## config.mk

```make
export PLATFORM = asap7
export DESIGN_NAME = soc_it_master_data_arb
export DESIGN_NICKNAME = d
export VERILOG_FILES = /design/src/rtl/soc_it_master_pkg.sv /design/src/rtl/soc_it_skid_buf.sv /design/src/rtl/soc_it_master_data_arb.sv
export SDC_FILE = /design/constraint.sdc
export NUM_CORES = 1
export LEC_CHECK = 0
export BUFFER_PORTS_ARGS = -buffer_cell BUFx2_ASAP7_75t_R
export CORE_ASPECT_RATIO = 0.5
export CORE_MARGIN = 1.2
export CORE_UTILIZATION = 45
export CORNER = TC
export CTS_CLUSTER_DIAMETER = 40
export DETAILED_ROUTE_END_ITERATION = 10
export PLACE_DENSITY = 0.8
export SYNTH_ARGS = -nofsm -noshare
export SYNTH_HDL_FRONTEND = slang
export SYNTH_SLANG_ARGS = --single-unit
```

## constraint.sdc

```tcl
# times in ps, capacitances in fF
create_clock -name clk -period 600 [get_ports clk]
set_clock_uncertainty 15 [all_clocks]
set_input_delay 30 -clock clk [delete_from_list [all_inputs] [get_ports clk]]
set_output_delay 30 -clock clk [all_outputs]
set_load 1 [all_outputs]
```

## src/rtl/soc_it_master_pkg.sv

```systemverilog
// Shared types and constants for the SoC-IT master data front end.
package soc_it_master_pkg;

  localparam int DEF_DATA_W = 128;
  localparam int DEF_TAG_W  = 4;

  typedef enum logic {
    ARB_IDLE,
    ARB_BURST
  } arb_state_e;

  // Width of a channel index; a single channel pair still needs one bit.
  function automatic int ch_idx_w(input int num_ch);
    return (num_ch > 2) ? $clog2(num_ch) : 1;
  endfunction

endpackage

```

## src/rtl/soc_it_skid_buf.sv

```systemverilog
// Two-entry valid/ready skid buffer: 1 cycle input-to-output latency, 1 beat/cycle.
// Registered in_rdy drops only when both entries are full; head entry drives the output directly.
module soc_it_skid_buf #(
  parameter int W = 8
) (
  input  logic         clk,
  input  logic         rst,
  input  logic         i_in_vld,
  output logic         o_in_rdy,
  input  logic [W-1:0] i_in_dat,
  output logic         o_out_vld,
  input  logic         i_out_rdy,
  output logic [W-1:0] o_out_dat
);

  logic [1:0]   r_cnt;
  logic         r_in_rdy;
  logic [W-1:0] r_dat0;
  logic [W-1:0] r_dat1;

  logic         w_push;
  logic         w_pop;
  logic         w_wr0;
  logic         w_wr1;
  logic [1:0]   w_cnt_nxt;

  assign w_push    = i_in_vld & r_in_rdy;
  assign w_pop     = i_out_rdy & (r_cnt != 2'd0);
  assign w_cnt_nxt = r_cnt + {1'b0, w_push} - {1'b0, w_pop};
  // New beat lands in the head slot if the buffer is empty or the head leaves this cycle.
  assign w_wr0     = w_push & ((r_cnt == 2'd0) | ((r_cnt == 2'd1) & w_pop));
  assign w_wr1     = w_push & (r_cnt == 2'd1) & ~w_pop;

  always_ff @(posedge clk or negedge rst) begin
    if (!rst) begin
      r_cnt    <= 2'd0;
      r_in_rdy <= 1'b0;
      r_dat0   <= '0;
      r_dat1   <= '0;
    end else begin
      r_cnt    <= w_cnt_nxt;
      r_in_rdy <= (w_cnt_nxt != 2'd2);
      if (w_wr0) begin
        r_dat0 <= i_in_dat;
      end else if (w_pop && (r_cnt == 2'd2)) begin
        r_dat0 <= r_dat1;
      end
      if (w_wr1) begin
        r_dat1 <= i_in_dat;
      end
    end
  end

  assign o_in_rdy  = r_in_rdy;
  assign o_out_vld = (r_cnt != 2'd0);
  assign o_out_dat = r_dat0;

endmodule

```

## src/rtl/soc_it_master_data_arb.sv

```systemverilog
// Round-robin burst arbiter onto master_datain plus tag-routed master_dataout demux, both skid-buffered.
// One cycle latency each way; channels see dst_rdy fall once the relevant skid fills.
module soc_it_master_data_arb
  import soc_it_master_pkg::*;
#(
  parameter int NUM_CH = 4,
  parameter int DATA_W = DEF_DATA_W,
  parameter int TAG_W  = DEF_TAG_W,
  parameter int CNT_W  = 16
) (
  input  logic                     clk,
  input  logic                     rst,
  input  logic [NUM_CH-1:0]        ch_datain_src_rdy,
  output logic [NUM_CH-1:0]        ch_datain_dst_rdy,
  input  logic [NUM_CH-1:0]        ch_datain_last,
  input  logic [NUM_CH*DATA_W-1:0] ch_datain,
  output logic                     master_datain_src_rdy,
  input  logic                     master_datain_dst_rdy,
  output logic [TAG_W-1:0]         master_datain_tag,
  output logic [DATA_W-1:0]        master_datain,
  input  logic                     master_dataout_src_rdy,
  output logic                     master_dataout_dst_rdy,
  input  logic [TAG_W-1:0]         master_dataout_tag,
  input  logic [DATA_W-1:0]        master_dataout,
  output logic [NUM_CH-1:0]        ch_dataout_src_rdy,
  input  logic [NUM_CH-1:0]        ch_dataout_dst_rdy,
  output logic [DATA_W-1:0]        ch_dataout,
  output logic [CNT_W-1:0]         drop_cnt,
  output logic                     drop_err
);

  localparam int IDX_W = ch_idx_w(NUM_CH);
  localparam int BUF_W = DATA_W + TAG_W;
  localparam logic [TAG_W:0] NUM_CH_T = (TAG_W+1)'(NUM_CH);

  arb_state_e        r_state, w_state_nxt;
  logic [IDX_W-1:0]  r_rr, w_rr_nxt;
  logic [IDX_W-1:0]  r_gnt, w_gnt_nxt;
  logic [IDX_W-1:0]  w_sel_hi, w_sel_lo, w_gnt, w_gnt_inc;
  logic              w_any_hi, w_any_lo;
  logic              w_act, w_req, w_last, w_acc, w_in_rdy;
  logic [DATA_W-1:0] w_dat;
  logic [BUF_W-1:0]  w_in_q;

  logic              w_ret_vld, w_ret_hit, w_ret_pop, w_drop;
  logic [BUF_W-1:0]  w_ret_q;
  logic [TAG_W-1:0]  w_ret_tag;
  logic [NUM_CH-1:0] w_ret_sel;
  logic [CNT_W-1:0]  r_drop_cnt;
  logic              r_drop_err;

  // Lowest requester at or above the pointer wins; otherwise wrap to the lowest requester overall.
  always_comb begin : rr_search
    w_any_hi = 1'b0;
    w_any_lo = 1'b0;
    w_sel_hi = '0;
    w_sel_lo = '0;
    for (int c = NUM_CH - 1; c >= 0; c--) begin
      if (ch_datain_src_rdy[c]) begin
        w_any_lo = 1'b1;
        w_sel_lo = IDX_W'(c);
        if (IDX_W'(c) >= r_rr) begin
          w_any_hi = 1'b1;
          w_sel_hi = IDX_W'(c);
        end
      end
    end
  end

  always_comb begin : gnt_mux
    w_act             = (r_state == ARB_BURST) | w_any_lo;
    w_gnt             = (r_state == ARB_BURST) ? r_gnt : (w_any_hi ? w_sel_hi : w_sel_lo);
    w_req             = 1'b0;
    w_last            = 1'b0;
    w_dat             = '0;
    ch_datain_dst_rdy = '0;
    for (int c = 0; c < NUM_CH; c++) begin
      if (IDX_W'(c) == w_gnt) begin
        w_req                = ch_datain_src_rdy[c];
        w_last               = ch_datain_last[c];
        w_dat                = ch_datain[c*DATA_W +: DATA_W];
        ch_datain_dst_rdy[c] = w_act & w_in_rdy;
      end
    end
    w_acc     = w_act & w_req & w_in_rdy;
    w_gnt_inc = (w_gnt == IDX_W'(NUM_CH - 1)) ? '0 : w_gnt + 1'b1;
  end

  always_comb begin : arb_next
    w_state_nxt = r_state;
    w_rr_nxt    = r_rr;
    w_gnt_nxt   = r_gnt;
    case (r_state)
      ARB_IDLE: begin
        if (w_acc) begin
          if (w_last) begin
            w_rr_nxt = w_gnt_inc;
          end else begin
            w_state_nxt = ARB_BURST;
            w_gnt_nxt   = w_gnt;
          end
        end
      end
      ARB_BURST: begin
        if (w_acc && w_last) begin
          w_state_nxt = ARB_IDLE;
          w_rr_nxt    = w_gnt_inc;
        end
      end
      default: w_state_nxt = ARB_IDLE;
    endcase
  end

  always_ff @(posedge clk or negedge rst) begin
    if (!rst) begin
      r_state <= ARB_IDLE;
      r_rr    <= '0;
      r_gnt   <= '0;
    end else begin
      r_state <= w_state_nxt;
      r_rr    <= w_rr_nxt;
      r_gnt   <= w_gnt_nxt;
    end
  end

  soc_it_skid_buf #(.W(BUF_W)) u_datain_skid (
    .clk       (clk),
    .rst       (rst),
    .i_in_vld  (w_act & w_req),
    .o_in_rdy  (w_in_rdy),
    .i_in_dat  ({TAG_W'(w_gnt), w_dat}),
    .o_out_vld (master_datain_src_rdy),
    .i_out_rdy (master_datain_dst_rdy),
    .o_out_dat (w_in_q)
  );

  assign master_datain_tag = w_in_q[BUF_W-1 -: TAG_W];
  assign master_datain     = w_in_q[DATA_W-1:0];

  soc_it_skid_buf #(.W(BUF_W)) u_dataout_skid (
    .clk       (clk),
    .rst       (rst),
    .i_in_vld  (master_dataout_src_rdy),
    .o_in_rdy  (master_dataout_dst_rdy),
    .i_in_dat  ({master_dataout_tag, master_dataout}),
    .o_out_vld (w_ret_vld),
    .i_out_rdy (w_ret_pop | w_drop),
    .o_out_dat (w_ret_q)
  );

  assign w_ret_tag = w_ret_q[BUF_W-1 -: TAG_W];

  // Unroutable tags are discarded as soon as they reach the head, so they never block the path.
  always_comb begin : ret_demux
    w_ret_hit = ({1'b0, w_ret_tag} < NUM_CH_T);
    w_ret_sel = '0;
    w_ret_pop = 1'b0;
    for (int c = 0; c < NUM_CH; c++) begin
      w_ret_sel[c] = w_ret_vld & w_ret_hit & (w_ret_tag == TAG_W'(c));
      w_ret_pop    = w_ret_pop | (w_ret_sel[c] & ch_dataout_dst_rdy[c]);
    end
    w_drop = w_ret_vld & ~w_ret_hit;
  end

  assign ch_dataout_src_rdy = w_ret_sel;
  assign ch_dataout         = w_ret_q[DATA_W-1:0];

  always_ff @(posedge clk or negedge rst) begin
    if (!rst) begin
      r_drop_cnt <= '0;
      r_drop_err <= 1'b0;
    end else if (w_drop) begin
      r_drop_err <= 1'b1;
      if (~&r_drop_cnt) begin
        r_drop_cnt <= r_drop_cnt + 1'b1;
      end
    end
  end

  assign drop_cnt = r_drop_cnt;
  assign drop_err = r_drop_err;

endmodule

```

## asap7_excerpts/config.mk

```make
# From asap7/config.mk (excerpt)
# The design's config.mk overrides what is set with ?=.
export DONT_USE_CELLS          = *x1p*_ASAP7* *xp*_ASAP7*
export DONT_USE_CELLS          += SDF* ICG*
export IO_PLACER_H             ?= M4
export IO_PLACER_V             ?= M5
export MIN_ROUTING_LAYER       ?= M2
export MIN_CLK_ROUTING_LAYER   ?= M4
export MAX_ROUTING_LAYER       ?= M7
```

## asap7_excerpts/tech.lef

```lef
# From asap7/lef/asap7_tech_1x_201209.lef (excerpt)
LAYER M1
  TYPE ROUTING ;
  DIRECTION VERTICAL ;
  PITCH 0.036 ;
  WIDTH 0.018 ;
END M1
LAYER M2
  TYPE ROUTING ;
  DIRECTION HORIZONTAL ;
  WIDTH 0.018 ;
  PITCH 0.045 0.036 ;
END M2
LAYER M3
  TYPE ROUTING ;
  DIRECTION VERTICAL ;
  PITCH 0.036 ;
  WIDTH 0.018 ;
END M3
LAYER M4
  TYPE ROUTING ;
  DIRECTION HORIZONTAL ;
  PITCH 0.048 ;
  WIDTH 0.024 ;
END M4
LAYER M5
  TYPE ROUTING ;
  DIRECTION VERTICAL ;
  PITCH 0.048 ;
  WIDTH 0.024 ;
END M5
LAYER M6
  TYPE ROUTING ;
  DIRECTION HORIZONTAL ;
  PITCH 0.064 ;
  WIDTH 0.032 ;
END M6
LAYER M7
  TYPE ROUTING ;
  DIRECTION VERTICAL ;
  PITCH 0.064 ;
  WIDTH 0.032 ;
  TYPE ROUTING ;
  DIRECTION VERTICAL ;
END M7
# From asap7/lef/asap7sc7p5t_28_R_1x_220121a.lef (excerpt)
SITE asap7sc7p5t
  CLASS CORE ;
  SIZE 0.054 BY 0.270 ;
END asap7sc7p5t
```

## asap7_excerpts/setRC.tcl

```tcl
# From asap7/setRC.tcl (excerpt)
# kohm/um and fF/um, for estimates until the routed wires are extracted.
set_layer_rc -layer M2 -resistance 4.62311E-02 -capacitance 1.84542E-01
set_layer_rc -layer M3 -resistance 3.63251E-02 -capacitance 1.53955E-01
set_layer_rc -layer M4 -resistance 2.03083E-02 -capacitance 1.89434E-01
set_layer_rc -layer M5 -resistance 1.93005E-02 -capacitance 1.71593E-01
set_layer_rc -layer M6 -resistance 1.18619E-02 -capacitance 1.76146E-01
set_layer_rc -layer M7 -resistance 1.25311E-02 -capacitance 1.47030E-01
set_wire_rc -signal -resistance 3.23151E-02 -capacitance 1.73323E-01
set_wire_rc -clock -resistance 5.13971E-02 -capacitance 1.44549E-01
```

## asap7_excerpts/cells.lib

```liberty
/* Parts of the Liberty data used for synthesis and timing (excerpt, values as in the source). It
   holds, for a selection of cell families, the type with the most total area after synthesis (run
   1). Some cells of the worst setup path after layout (run 1) are included. Some of that path's
   arcs have their delay table, with only the index points near the path's slews and loads. The
   other tables are samples, cut to their first index points. All files have the units and
   conditions of the first. Other cells, attributes and tables are omitted. */
/* asap7/lib/NLDM/asap7sc7p5t_AO_RVT_TT_nldm_211120.lib.gz */
library (asap7sc7p5t_AO_RVT_TT_nldm_211120) {
  delay_model : table_lookup;
  capacitive_load_unit (1,ff);
  leakage_power_unit : "1pW";
  time_unit : "1ps";
  voltage_unit : "1V";
  input_threshold_pct_fall : 50;
  input_threshold_pct_rise : 50;
  nom_temperature : 25;
  nom_voltage : 0.7;
  output_threshold_pct_fall : 50;
  output_threshold_pct_rise : 50;
  slew_lower_threshold_pct_fall : 10;
  slew_lower_threshold_pct_rise : 10;
  slew_upper_threshold_pct_fall : 90;
  slew_upper_threshold_pct_rise : 90;
  operating_conditions (PVT_0P7V_25C) {
    process : 1;
    temperature : 25;
    voltage : 0.7;
  }
  cell (AO221x1_ASAP7_75t_R) {
    area : 0.1458;
    leakage_power () {
      value : 116.07;
    }
    pin (Y) {
      direction : output;
      function : "(A1 * A2) + (B1 * B2) + (C)";
    }
    pin (A1) {
      direction : input;
      capacitance : 0.47191;
      rise_capacitance : 0.464921;
      fall_capacitance : 0.47191;
    }
    pin (A2) {
      direction : input;
      capacitance : 0.437606;
      rise_capacitance : 0.435392;
      fall_capacitance : 0.437606;
    }
    pin (B1) {
      direction : input;
      capacitance : 0.517836;
      rise_capacitance : 0.517645;
      fall_capacitance : 0.517836;
    }
    pin (B2) {
      direction : input;
      capacitance : 0.484954;
      rise_capacitance : 0.484954;
      fall_capacitance : 0.479405;
    }
    pin (C) {
      direction : input;
      capacitance : 0.481658;
      rise_capacitance : 0.475252;
      fall_capacitance : 0.481658;
    }
  }
}
/* asap7/lib/NLDM/asap7sc7p5t_INVBUF_RVT_TT_nldm_220122.lib.gz */
library (asap7sc7p5t_INVBUF_RVT_TT_nldm_211120) {
  lu_table_template (delay_template_7x7_x1) {
    variable_1 : input_net_transition;
    variable_2 : total_output_net_capacitance;
  }
  cell (BUFx24_ASAP7_75t_R) {
    area : 0.4374;
    pin (Y) {
      direction : output;
      function : "A";
      timing () {
        related_pin : "A";
        timing_sense : positive_unate;
        timing_type : combinational;
        cell_fall (delay_template_7x7_x1) {
          index_1 ("20, 40, 80");
          index_2 ("23.04, 46.08, 92.16, 184.32, 368.64");
          values ( \
            "33.0749, 38.2496, 47.2274, 63.7772, 95.9664", \
            "40.3835, 45.5676, 54.557, 71.0501, 103.202", \
            "51.9473, 57.3235, 66.4244, 83.1014, 115.293" \
          );
        }
      }
    }
    pin (A) {
      direction : input;
      capacitance : 2.35026;
      rise_capacitance : 2.34978;
      fall_capacitance : 2.35026;
    }
  }
}
/* asap7/lib/NLDM/asap7sc7p5t_OA_RVT_TT_nldm_211120.lib.gz */
library (asap7sc7p5t_OA_RVT_TT_nldm_211120) {
  lu_table_template (delay_template_7x7_x1) {
    variable_1 : input_net_transition;
    variable_2 : total_output_net_capacitance;
  }
  cell (OA21x2_ASAP7_75t_R) {
    area : 0.10206;
    leakage_power () {
      value : 177.822;
    }
    pin (Y) {
      direction : output;
      function : "(A1 * B) + (A2 * B)";
      timing () {
        related_pin : "A2";
        timing_sense : positive_unate;
        timing_type : combinational;
        cell_fall (delay_template_7x7_x1) {
          index_1 ("5, 10, 20, 40");
          index_2 ("1.44, 2.88, 5.76, 11.52, 23.04");
          values ( \
            "23.7496, 27.2029, 32.9431, 43.0255, 62.0723", \
            "25.1128, 28.5773, 34.3032, 44.415, 63.4473", \
            "28.2634, 31.7266, 37.4671, 47.5623, 66.6215", \
            "34.282, 37.7652, 43.53, 53.5663, 72.6427" \
          );
        }
      }
    }
    pin (A1) {
      direction : input;
      capacitance : 0.554684;
      rise_capacitance : 0.547145;
      fall_capacitance : 0.554684;
    }
    pin (A2) {
      direction : input;
      capacitance : 0.584891;
      rise_capacitance : 0.583924;
      fall_capacitance : 0.584891;
    }
    pin (B) {
      direction : input;
      capacitance : 0.572654;
      rise_capacitance : 0.572654;
      fall_capacitance : 0.565111;
    }
  }
}
/* asap7/lib/NLDM/asap7sc7p5t_SEQ_RVT_TT_nldm_220123.lib */
library (asap7sc7p5t_SEQ_RVT_TT_nldm_220123) {
  power_lut_template (passive_power_template_7x1) {
    variable_1 : input_transition_time;
  }
  cell (DFFASRHQNx1_ASAP7_75t_R) {
    area : 0.37908;
    leakage_power () {
      value : 288.555;
    }
    pin (QN) {
      direction : output;
      function : "IQN";
    }
    pin (CLK) {
      direction : input;
      capacitance : 0.462899;
      rise_capacitance : 0.462899;
      fall_capacitance : 0.461096;
      internal_power () {
        when : "(!D * !RESETN * !SETN * !QN)";
        rise_power (passive_power_template_7x1) {
          index_1 ("5, 10, 20");
          values ( \
            "0.267014, 0.264108, 0.259228" \
          );
        }
      }
    }
    pin (D) {
      direction : input;
      capacitance : 0.561679;
      rise_capacitance : 0.561679;
      fall_capacitance : 0.558755;
    }
    pin (RESETN) {
      direction : input;
      capacitance : 0.73979;
      rise_capacitance : 0.73979;
      fall_capacitance : 0.737324;
    }
    pin (SETN) {
      direction : input;
      capacitance : 1.07945;
      rise_capacitance : 1.07724;
      fall_capacitance : 1.07945;
    }
    ff (IQN,IQNN) {
      clear : "!SETN";
      clocked_on : "CLK";
      next_state : "!D";
      preset : "!RESETN";
    }
  }
}
/* asap7/lib/NLDM/asap7sc7p5t_SIMPLE_RVT_TT_nldm_211120.lib.gz */
library (asap7sc7p5t_SIMPLE_RVT_TT_nldm_211120) {
  lu_table_template (delay_template_7x7_x1) {
    variable_1 : input_net_transition;
    variable_2 : total_output_net_capacitance;
  }
  cell (AND2x2_ASAP7_75t_R) {
    area : 0.08748;
    leakage_power () {
      value : 149.786;
    }
    pin (Y) {
      direction : output;
      function : "(A * B)";
    }
    pin (A) {
      direction : input;
      capacitance : 0.483326;
      rise_capacitance : 0.483326;
      fall_capacitance : 0.470103;
    }
    pin (B) {
      direction : input;
      capacitance : 0.526322;
      rise_capacitance : 0.526025;
      fall_capacitance : 0.526322;
    }
  }
  cell (AND2x4_ASAP7_75t_R) {
    area : 0.1458;
    pin (Y) {
      direction : output;
      function : "(A * B)";
      timing () {
        related_pin : "A";
        timing_sense : positive_unate;
        timing_type : combinational;
        cell_fall (delay_template_7x7_x1) {
          index_1 ("160, 320");
          index_2 ("2.88, 5.76");
          values ( \
            "54.641, 58.378", \
            "73.4681, 77.7705" \
          );
        }
      }
    }
    pin (A) {
      direction : input;
      capacitance : 1.02282;
      rise_capacitance : 1.02282;
      fall_capacitance : 1.00014;
    }
    pin (B) {
      direction : input;
      capacitance : 0.986417;
      rise_capacitance : 0.98545;
      fall_capacitance : 0.986417;
    }
  }
  cell (NOR2x1_ASAP7_75t_R) {
    area : 0.08748;
    leakage_power () {
      value : 82.0628;
    }
    pin (Y) {
      direction : output;
      function : "(!A * !B)";
    }
    pin (A) {
      direction : input;
      capacitance : 1.00136;
      rise_capacitance : 0.963743;
      fall_capacitance : 1.00136;
    }
    pin (B) {
      direction : input;
      capacitance : 1.01718;
      rise_capacitance : 1.01718;
      fall_capacitance : 1.01471;
    }
  }
  cell (OR2x2_ASAP7_75t_R) {
    area : 0.08748;
    pin (Y) {
      direction : output;
      function : "(A) + (B)";
      timing () {
        related_pin : "B";
        timing_sense : positive_unate;
        timing_type : combinational;
        cell_fall (delay_template_7x7_x1) {
          index_1 ("40, 80");
          index_2 ("1.44, 2.88, 5.76");
          values ( \
            "33.2661, 36.7419, 42.4701", \
            "41.655, 45.286, 51.1951" \
          );
        }
      }
    }
    pin (A) {
      direction : input;
      capacitance : 0.506717;
      rise_capacitance : 0.495458;
      fall_capacitance : 0.506717;
    }
    pin (B) {
      direction : input;
      capacitance : 0.520764;
      rise_capacitance : 0.520764;
      fall_capacitance : 0.519559;
    }
  }
}
```

# Cells and area after synthesis (run 1), for the excerpt's cell types
# lib_cell n total_area_um2
set synth_cell_usage {}
lappend synth_cell_usage {DFFASRHQNx1 552 209.252}
lappend synth_cell_usage {AO221x1 392 57.154}
lappend synth_cell_usage {NOR2x1 400 34.992}
lappend synth_cell_usage {OA21x2 270 27.556}
lappend synth_cell_usage {AND2x2 270 23.620}
lappend synth_cell_usage {OR2x2 7 0.612}
lappend synth_cell_usage {AND2x4 1 0.146}
lappend synth_cell_usage {{other types (26)} 1155 88.355}
lappend synth_cell_usage {total 3047 441.687}

# Worst setup path after layout (run 1), arc by arc
# With extracted wires. A load is pins plus wire; the timer also models wire resistance, so a delay can differ from the table's value at that load.
dict set report layout_launch {
  kind {register to register}
  launch_clk_at_ps 88.7
}
# lib_cell arc edges wire_delay_in_ps in_slew_ps fanout load_cap_fF arc_delay_ps
set layout_path_arcs {}
lappend layout_path_arcs {DFFASRHQNx1 {CLK -> QN} {rise -> fall} 0.0 17.7 5 3.79 75.6}
lappend layout_path_arcs {OR2x2 {B -> Y} {fall -> fall} 0.1 45.4 1 0.62 32.4}
lappend layout_path_arcs {OA21x2 {A2 -> Y} {fall -> fall} 0.0 9.5 7 8.13 37.8}
lappend layout_path_arcs {OA21x2 {A2 -> Y} {fall -> fall} 0.8 35.5 13 14.54 52.9}
lappend layout_path_arcs {BUFx24 {A -> Y} {fall -> fall} 3.8 62.8 22 17.28 44.1}
lappend layout_path_arcs {BUFx24 {A -> Y} {fall -> fall} 5.5 24.4 133 92.16 33.2}
lappend layout_path_arcs {AND2x4 {A -> Y} {fall -> fall} 117.2 369.0 1 0.61 75.7}
lappend layout_path_arcs {AO21x1 {B -> Y} {fall -> fall} 0.0 16.9 1 0.68 23.6}
lappend layout_path_arcs {BUFx2 {A -> Y} {fall -> fall} 0.1 11.0 1 0.70 18.9}
lappend layout_path_arcs {OA21x2 {A2 -> Y} {fall -> fall} 0.1 7.1 1 0.62 22.4}
lappend layout_path_arcs {BUFx2 {A -> Y} {fall -> fall} 0.0 12.5 2 1.31 20.8}
lappend layout_path_arcs {OA21x2 {A2 -> Y} {fall -> fall} 0.1 9.2 1 0.79 23.3}
lappend layout_path_arcs {BUFx2 {A -> Y} {fall -> fall} 0.1 14.9 1 0.90 20.8}
dict set report layout_capture {
  arrival_time_ps 698.0
  required_ps 668.0
  path_slack_ps -30.0
}

==> results of run 1 <==
what timing repair did:
item,in CTS,in global routing
setup buffers,0,2
endpoints found under the hold margin,613,165
hold buffers,896,179
endpoints found under the setup margin,0,3
flip-flops by register name, indices dropped and copies added (netlist names):
name and cells:
u_datain_skid.r_cnt 2, r_rr 2, u_dataout_skid.r_dat1 132, u_dataout_skid.o_in_rdy 1, r_gnt 2, u_datain_skid.o_in_rdy 1, u_datain_skid.r_dat1 130, u_dataout_skid.o_out_dat 132
u_dataout_skid.r_cnt 2, drop_err 1, drop_cnt 16, r_state 1, u_datain_skid.o_out_dat 130
per-layer routing:
metal | wire, um | part of all wire [%] | track usage [%] | up-vias
M1 | - | - | - | 14270
M2 | 3760 | 24 | 28.4 | 21388
M3 | 7520 | 49 | 31.0 | 4845
M4 | 2530 | 16 | 6.29 | 1212
M5 | 1590 | 10 | 9.30 | 22
M6 | 7 | 0.045 | 0 | 10
M7 | 0 | 0 | 0 | -
cell usage after synthesis:
library cell | number | area share, %
BUFx2 | 322 | 5.3
INVx2 | 1 | 0.013
OR4x1 | 2 | 0.046
OAI21x1 | 8 | 0.21
BUFx6f | 14 | 0.46
OR5x1 | 3 | 0.079
AOI22x1 | 2 | 0.066
INVx1 | 288 | 2.9
TIEHIx1 | 1 | 0.0099
NOR2x2 | 1 | 0.033
NOR3x2 | 1 | 0.066
BUFx12f | 8 | 0.48
AND2x4 | 1 | 0.033
AND4x1 | 2 | 0.046
AOI221x1 | 1 | 0.046
AOI21x1 | 3 | 0.079
BUFx3 | 33 | 0.65
OA211x2 | 5 | 0.13
AO221x1 | 392 | 13
AND3x2 | 1 | 0.023
AND2x2 | 270 | 5.3
NOR2x1 | 400 | 7.9
OA21x2 | 270 | 6.2
XNOR2x2 | 12 | 0.44
OR3x1 | 17 | 0.34
NAND2x1 | 145 | 2.9
AO31x2 | 1 | 0.053
DFFASRHQNx1 | 552 | 47
NOR3x1 | 5 | 0.18
AO21x1 | 267 | 5.3
AND3x1 | 11 | 0.22
TIELOx1 | 1 | 0.0099
OR2x2 | 7 | 0.14
cell type report:
cell class	instances	area share [%]
Clock inverter	14	0.343
Inverter	289	2.07
Multi-Input combinational cell	1828	31.0
Tap cell	203	0.968
Clock buffer	36	2.08
Timing Repair Buffer	2063	25.4
Tie cell	554	3.96
Sequential cell	552	34.2
worst register-to-register path: stages (launching register included):
cell and delay, ps:
DFFASRHQNx1 76, OR2x2 32, OA21x2 38, OA21x2 54, BUFx24 48, BUFx24 39
AND2x4 193, AO21x1 24, BUFx2 19, OA21x2 22, BUFx2 21, OA21x2 23
BUFx2 21
cells in the final DEF (no fill, tap or decap), types with 4 or more instances in the layout:
cell / instances
BUFx24: 30
OR3x1: 17
DFFASRHQNx1: 552
BUFx3: 14
OR2x2: 7
BUFx6f: 18
OA21x2: 271
NOR2x1: 400
TIEHIx1: 552
XNOR2x2: 12
NAND2x1: 145
BUFx10: 9
BUFx8: 4
INVx1: 288
OAI21x1: 8
AO21x1: 267
AND2x2: 269
BUFx2: 2021
OA211x2: 5
AO221x1: 392
INVx5: 4
NOR3x1: 5
AND3x1: 11
power by group through the flow:
stage          Sequential, mW  Combinational, mW  Clock (mW)
2_1_floorplan            2.21               3.36           0
3_3_place_gp             2.24               3.88           0
3_5_place_dp             2.25               3.93           0
4_1_cts                  2.23               4.40       0.897
5_1_grt                  2.27               4.93       0.933
6_report                 2.25               4.76       0.901
through the flow:
| step | power (mW) | hold WS [ps] |
|---|---|---|
| after floorplan | 5.57 | -6.16 |
| after global placement | 6.12 | 34.8 |
| after detailed placement | 6.18 | 35.4 |
| after CTS | 7.53 | -20.8 |
| after global routing | 8.13 | 0.454 |
| final | 7.91 | -2.21 |
logic make-up after synthesis:
logic type | count (synthesis)
xor gates and xnor gates | 12
AOI/OAI and AO/OA | 949
and+or+nand+nor | 866
DFF | 552
other | 2
buffers and inverters | 666
worst max path at each step:
| stage | startpoint | end | slack, ps |
|---|---|---|---|
| floorplan | r_rr[0] | u_datain_skid.r_dat1[120] | 195 |
| global placement | r_rr[0] | u_datain_skid.r_dat1[81] | 119 |
| detailed placement | r_rr[0] | u_datain_skid.r_dat1[82] | 110 |
| CTS | r_rr[0] | ch_datain_dst_rdy[3] | 53 |
| global route | r_rr[0] | u_datain_skid.r_dat1[7] | -3 |
| finish | r_rr[0] | u_datain_skid.r_dat1[7] | -30 |
==> results.sh, run 1 <==
export IMPL_grt_pass1_wl_mm=21.9
export IMPL_place_inst=4407
export IMPL_setup_slack_ps=-30.0
export IMPL_routed_wl_mm=15.4
export IMPL_viasPerCell=7.54
export IMPL_path_buf_inv=5
export IMPL_synth_fa_ha_area_share_pct=0
export IMPL_r2r_cells=12
export IMPL_drc=0
export IMPL_avgSynthCellArea_um2=0.145
export IMPL_maxCapViolCount=0
export IMPL_boundaryPins=947
export IMPL_r2r_end="u_datain_skid.r_dat1[7]"
export IMPL_switching_share_pct=38.4
export IMPL_cp_common_cell="OA21x2"
export IMPL_finalNonFillerCells=5539
export IMPL_crit_cells=12
export IMPL_p_clk_share_pct=11.4
export IMPL_synth_xor_area_share_pct=0.436
export IMPL_antenna_left=0
export IMPL_wl_per_cell_um=2.78
export IMPL_pre_cts_slack_ps=110
export IMPL_p_comb_share_pct=60.2
export IMPL_fmax_ghz=1.59
export IMPL_ir_drop_v=0.00694
export IMPL_crit_chain="OR2x2, OA21x2, OA21x2, BUFx24, BUFx24, AND2x4, AO21x1, BUFx2, OA21x2, BUFx2, OA21x2, BUFx2"
export IMPL_status="complete, but fails checks"
export IMPL_cp_start_kind="flop"
export IMPL_area_growth_pct=38.4
export IMPL_cp_data_required_time_ps=668
export IMPL_multi_input_area_um2=189
export IMPL_arrival_ps=698
export IMPL_first_global_vias=37777
export IMPL_fin_crit_sh_pct=105
export IMPL_htreeDepth=1
export IMPL_cts_tree="done"
export IMPL_critPathTopFamily="compound AO/OA/AOI/OAI gates"
export IMPL_criticalPathCategory="reg2reg"
export IMPL_critPathCaptureType="flop"
export IMPL_post_route_util_pct=63.2
export IMPL_io_buffers=944
export IMPL_synth_area_um2=442
export IMPL_fillers=4208
export IMPL_synth_cell_types=33
export IMPL_timing_hold_ws_ps=-2.21
export IMPL_cp_max_fo=133
export IMPL_gp_congestion=0.637
export IMPL_ys_warn_count=1
export IMPL_violations="hold timing, slew limit, setup timing"
export IMPL_finalSetupTns_ps=-311
export IMPL_finalCriticalPeriod_ps=630
export IMPL_diodes=0
export IMPL_seqPwrFrac_pct=28.4
export IMPL_die_x_um=46.7
export IMPL_timing_rr_start="r_rr[0]"
export IMPL_gr_usage_all_layers_pct=15.2
export IMPL_cts_max_path_buffers=3
export IMPL_synth_compound_gate_area_share_pct=25.1
export IMPL_overflow=0
export IMPL_clk_pin_slew_ps=29
export IMPL_num_vias=41747
export IMPL_finalHoldViolations=3
export IMPL_synth_comb_area_leader="compound AO/OA/AOI/OAI gates"
export IMPL_dpl_cell_area_um2=516
export IMPL_slew_viol_final=53
export IMPL_grt_start_max_net_pins=262
export IMPL_maxSlewHeadroom_pct=-18.7
export IMPL_finalSetupViolCount=34
export IMPL_initial_core_util_pct=45.7
export IMPL_regArea_um2=209
export IMPL_worst_pin_slew_ps=380
export IMPL_ys_ff_latch=552
export IMPL_clkLatencyLatePin_ps=90
export IMPL_reg2reg_slack_ps=-30
export IMPL_slowest_delay_ps=76
export IMPL_core_um2=967
export IMPL_p_per_area_mw_per_mm2=12900
export IMPL_drive_above_1_share_pct=50.3
export IMPL_cts_made_buffers=27
export IMPL_ctsRootBufferMaster="BUFx16f"
export IMPL_hold_class="in2async"
export IMPL_dieArea_mm2=0.00115
export IMPL_fin_area_um2=611
export IMPL_synth_simple_gate_area_share_pct=17.3
export IMPL_p_int_mw=4.87
export IMPL_ys_seq_area_share_pct=47.4
export IMPL_switchingPower_mw=3.03
export IMPL_nets=5975
export IMPL_crit_slowest_cell="AND2x4"
export IMPL_clock_sinks=552
export IMPL_power_leakage_nw=426
export IMPL_first_pass_iters=6
export IMPL_initialDrtViolationCount=1971
export IMPL_die_y_um=24.6
export IMPL_netlist_instances=3047
export IMPL_row_count=81
export IMPL_dpl_hpwl_mm=9.95
No activity file was read; power rests on OpenSTA's default activity.
==> inputs of run 2 (changes only) <==
--- a/config.mk
+++ b/config.mk
@@ -12,5 +12,6 @@
 export CORNER = TC
+export CTS_BUF_LIST = BUFx4_ASAP7_75t_R BUFx8_ASAP7_75t_R
 export CTS_CLUSTER_DIAMETER = 40
 export DETAILED_ROUTE_END_ITERATION = 10
-export PLACE_DENSITY = 0.8
+export PLACE_DENSITY = 0.74
 export SYNTH_ARGS = -nofsm -noshare
--- a/constraint.sdc
+++ b/constraint.sdc
@@ -5,2 +5,2 @@
 set_output_delay 30 -clock clk [all_outputs]
-set_load 1 [all_outputs]
+set_load 10 [all_outputs]
==> results.sh, run 2 (synthesis results as in run 1) <==
export IMPL_timing_hold_ws_ps=0.308
export IMPL_overflow=0
export IMPL_cts_made_buffers=60
export IMPL_num_vias=42691
export IMPL_viasPerCell=7.30
export IMPL_maxCapViolCount=0
export IMPL_io_buffers=944
export IMPL_clock_sinks=552
export IMPL_clkLatencyLatePin_ps=98
export IMPL_grt_start_max_net_pins=216
export IMPL_die_x_um=46.7
export IMPL_boundaryPins=947
export IMPL_finalNonFillerCells=5848
export IMPL_die_y_um=24.6
export IMPL_setup_slack_ps=17.3
export IMPL_pre_cts_slack_ps=104
export IMPL_finalSetupViolCount=0
export IMPL_first_pass_iters=5
export IMPL_finalPower_mw=9.00
export IMPL_layout_common_cells="BUFx2 (2,275), DFFASRHQNx1 (552), TIEHIx1 (552)"
export IMPL_status="complete, but fails checks"
export IMPL_row_count=81
export IMPL_m4_length_mm=2.40
export IMPL_m2Wirelength_mm=3.94
export IMPL_diodes=0
export IMPL_ctsRootBufferMaster="BUFx8"
export IMPL_routed_wl_mm=15.4
export IMPL_cp_start_kind="flop"
export IMPL_fmax_ghz=1.72
export IMPL_slew_viol_final=19
export IMPL_antenna_left=0
export IMPL_first_global_vias=37945
export IMPL_clk_pin_slew_ps=18
export IMPL_wl_m3_mm=7.51
export IMPL_fin_area_um2=629
export IMPL_cts_max_path_buffers=3
export IMPL_drive_above_1_share_pct=53.0
export IMPL_multi_input_area_um2=189
export IMPL_dieArea_mm2=0.00115
export IMPL_arrival_ps=655
export IMPL_worst_pin_slew_ps=336
export IMPL_initialDrtViolationCount=1898
export IMPL_fillers=4471
export IMPL_htreeDepth=2
export IMPL_finalHoldViolations=0
export IMPL_p_per_area_mw_per_mm2=14300
export IMPL_place_inst=4411
export IMPL_cp_max_fo=215
export IMPL_maxSlewHeadroom_pct=-4.98
export IMPL_cts_tree="done"
export IMPL_initial_core_util_pct=45.7
export IMPL_area_growth_pct=42.5
export IMPL_critPathCaptureType="flop"
export IMPL_finalCriticalPeriod_ps=583
export IMPL_dpl_hpwl_mm=9.96
export IMPL_finalSetupTns_ps=0
export IMPL_rsz0062_at_grt="false"
export IMPL_power_leakage_nw=440
export IMPL_post_route_util_pct=65.1
export IMPL_cp_data_required_time_ps=672
export IMPL_regArea_um2=209
export IMPL_gp_congestion=0.656
export IMPL_criticalPathCategory="reg2reg"
export IMPL_violations="slew limit"
export IMPL_dpl_cell_area_um2=516
export IMPL_ir_drop_v=0.00988
export IMPL_grt_pass1_wl_mm=21.7
export IMPL_drc=0
export IMPL_core_um2=967
export IMPL_nets=6263
export IMPL_layout_commonest_cell="BUFx2"
export IMPL_wl_per_cell_um=2.64
export IMPL_post_cts_repair_setup_buffers=0
export IMPL_fin_crit_sh_pct=97.1
export IMPL_gr_usage_all_layers_pct=15.0
export IMPL_hold_class="in2async"
-- run 2: worst max-delay path: stages (launching register included) --
cell and delay (ps):
DFFASRHQNx1 79, AO21x1 32, AOI22x1 32, OAI21x1 26
BUFx10 49, BUFx6f 76, AND2x2 34, AO221x1 30
BUFx2 20, OA21x2 17, BUFx2 21, OA21x2 23
BUFx2 19
-- run 2: layer usage --
layer	share of wire [%]	GRT usage (%)
M2	26	28.8
M3	49	30.4
M4	16	5.75
M5	9.8	9.22
M6	0.27	0.371
M7	0.065	0.0484
-- run 2: final timing paths --
| path | start | endpoint | slack, ps | cells after the start |
|---|---|---|---|---|
| worst max-delay path | r_rr[0] | u_datain_skid.r_dat1[12] | 17 | 12 |
| worst min-delay path | rst | u_dataout_skid.r_dat1[44] | 0.3 | 5 |
| worst max register to register | r_rr[0] | u_datain_skid.r_dat1[12] | 17 | 12 |
| worst min register to register | r_gnt[1] | r_gnt[1] | 46 | 1 |
| max in group asynchronous | rst | u_datain_skid.r_dat1[52] | 459 | 5 |
| min in group clk | ch_datain[131] | u_datain_skid.o_out_dat[3] | 4 | 5 |
-- run 2: where the power goes --
group	switching, mW	internal, mW
Combinational	3.28	2.57
Clock	0.410	0.492
Sequential	0.331	1.91
-- run 2: cell type report --
cell class / count / area share (%)
flip-flops and latches: 552 / 33.2
clock inverters: 10 / 0.202
multi-input cells: 1827 / 30.1
tie cells: 554 / 3.85
clock buffers: 94 / 2.43
well taps: 203 / 0.940
inverters: 289 / 2.01
repair buffers: 2319 / 27.3
-- run 2: timing repair --
action                                  CTS  global route
endpoints found under the setup margin    0            31
endpoints found under the hold margin   652           202
hold buffers                            906           427
==> inputs of run 3 (changes only) <==
PLACE_DENSITY = 0.75   (was 0.74)
==> results.sh, run 3 (synthesis results as in run 1) <==
export IMPL_finalCriticalPeriod_ps=614
export IMPL_first_pass_iters=6
export IMPL_cts_max_path_buffers=3
export IMPL_finalSetupViolCount=1
export IMPL_seqPwrFrac_pct=25.0
export IMPL_wl_per_cell_um=2.69
export IMPL_area_growth_pct=42.0
export IMPL_dieArea_mm2=0.00115
export IMPL_violations="hold timing, slew limit, setup timing"
export IMPL_grt_start_max_net_pins=219
export IMPL_setup_slack_ps=-14.0
export IMPL_criticalPathCategory="reg2out"
export IMPL_die_x_um=46.7
export IMPL_timing_rr_start="r_rr[1]"
export IMPL_crit_chain="INVx1, AND4x1, OR5x1, BUFx10, NAND2x2, BUFx24, AND3x1, BUFx2"
export IMPL_drc=0
export IMPL_diodes=0
export IMPL_num_vias=42751
export IMPL_ir_drop_v=0.00905
export IMPL_gp_congestion=0.654
export IMPL_maxCapViolCount=0
export IMPL_critPathCaptureType="primary output"
export IMPL_viasPerCell=7.37
export IMPL_layout_common_cells="BUFx2 (2,227), DFFASRHQNx1 (552), TIEHIx1 (552)"
export IMPL_finalPower_mw=8.99
export IMPL_p_clk_share_pct=10.0
export IMPL_initial_core_util_pct=45.7
export IMPL_m4_length_mm=2.59
export IMPL_cp_start_kind="flop"
export IMPL_first_global_vias=37772
export IMPL_routed_wl_mm=15.6
export IMPL_switchingPower_mw=4.03
export IMPL_clk_pin_slew_ps=18
export IMPL_reg2reg_slack_ps=26
export IMPL_gr_usage_all_layers_pct=15.3
export IMPL_fillers=4317
export IMPL_drive_above_1_share_pct=52.7
export IMPL_grt_pass1_wl_mm=21.9
export IMPL_multi_input_area_um2=189
export IMPL_maxSlewHeadroom_pct=-12.9
export IMPL_ctsRootBufferMaster="BUFx8"
export IMPL_die_y_um=24.6
export IMPL_core_um2=967
export IMPL_crit_slowest_cell="DFFASRHQNx1"
export IMPL_antenna_left=0
export IMPL_cts_made_buffers=60
export IMPL_nets=6212
export IMPL_p_per_area_mw_per_mm2=14300
export IMPL_r2r_end="u_datain_skid.r_dat1[9]"
export IMPL_fmax_ghz=1.63
export IMPL_clkLatencyLatePin_ps=96
export IMPL_row_count=81
export IMPL_p_comb_share_pct=65.1
export IMPL_slowest_delay_ps=71
export IMPL_cp_data_required_time_ps=555
export IMPL_fin_crit_sh_pct=102
export IMPL_dpl_hpwl_mm=10.1
export IMPL_slew_viol_final=34
export IMPL_cp_max_fo=132
export IMPL_worst_pin_slew_ps=361
export IMPL_regArea_um2=209
export IMPL_arrival_ps=569
export IMPL_p_int_mw=4.96
export IMPL_cts_tree="done"
export IMPL_cp_startpoint="r_rr[1]"
export IMPL_pre_cts_slack_ps=106
export IMPL_clock_sinks=552
export IMPL_layout_commonest_cell="BUFx2"
export IMPL_timing_hold_ws_ps=-2.35
export IMPL_status="complete, but fails checks"
export IMPL_switching_share_pct=44.8
export IMPL_initialDrtViolationCount=1935
export IMPL_io_buffers=944
export IMPL_power_leakage_nw=441
export IMPL_hold_class="in2async"
export IMPL_boundaryPins=947
export IMPL_finalHoldViolations=4
export IMPL_m2Wirelength_mm=3.90
export IMPL_htreeDepth=2
export IMPL_wl_m3_mm=7.49
export IMPL_r2r_cells=9
export IMPL_overflow=0
-- run 3: cell count changes in the layout (fill, tap and decap cells not counted) --
cell          before   now
BUFx10             8     9
BUFx4f             1     0
BUFx6f            14    11
INVx2              5    13
BUFx2           2275  2227
INVx5              1     0
BUFx8             80    79
BUFx3             19    14
BUFx24             0     5
NAND2x1          145   144
NAND2x2            0     1
INVx4              2     3
CKINVDCx5p33       1     0
BUFx4             16    15
-- run 3: per-stage QoR --
stage | area [um2] | setup TNS [ps] | std cells | hold WS (ps) | utilization (%)
floorplan | 466 | 0 | 3599 | -6.16 | -
global placement | 516 | 0 | 4405 | 41.1 | 53.3
detailed placement | 516 | 0 | 4405 | 41.4 | 53.3
CTS | 599 | 0 | 5420 | -25.4 | 61.9
global route | 627 | -57.2 | 5802 | -0.158 | 64.9
finish | 627 | -14.0 | 5802 | -2.35 | 64.9
-- run 3: critical path, delay by kind of cell, from the launching register on --
kind | cells | cell delay, ps
buffers and inverters | 4 | 146
flip-flops | 1 | 71
AND/OR/NAND/NOR | 4 | 161
-- run 3: power by group through the flow --
stage                     registers [mW]  clock network [mW]  logic (mW)
after floorplan                     2.21                   0        4.34
after global placement              2.24                   0        4.89
after detailed placement            2.25                   0        4.93
after CTS                           2.23               0.889        5.41
after global routing                2.27               0.932        6.03
final                               2.24               0.897        5.85
-- run 3: metal layers --
metal	part of all wire [%]	GRT usage [%]	vias to the layer above
M1	-	-	14768
M2	25	28.6	21948
M3	48	30.5	4824
M4	17	7.11	1175
M5	10	9.51	20
M6	0.12	0.122	16
M7	0.0064	0	-
-- run 3: final cells by class --
cell class              instances  area share, %
flip-flops and latches        552           33.4
multi-input cells            1827           30.2
repair buffers               2268           27.0
tie cells                     554           3.86
clock buffers                  92           2.39
inverters                     289           2.02
well taps                     203          0.944
clock inverters                17          0.223
-- run 3: repair_timing --
item                       CTS  global route
hold endpoints to repair   660           192
setup endpoints to repair    0             2
hold buffers               906           379
setup buffers                0             1
-- run 3: worst max-delay path by stage --
stage	endpoint	slack [ps]
floorplan	u_dataout_skid.o_out_dat[100]	180
global placement	u_dataout_skid.o_out_dat[95]	108
detailed placement	u_dataout_skid.o_out_dat[121]	106
CTS	ch_datain_dst_rdy[0]	4
global route	ch_datain_dst_rdy[0]	-40
finish	ch_datain_dst_rdy[0]	-14
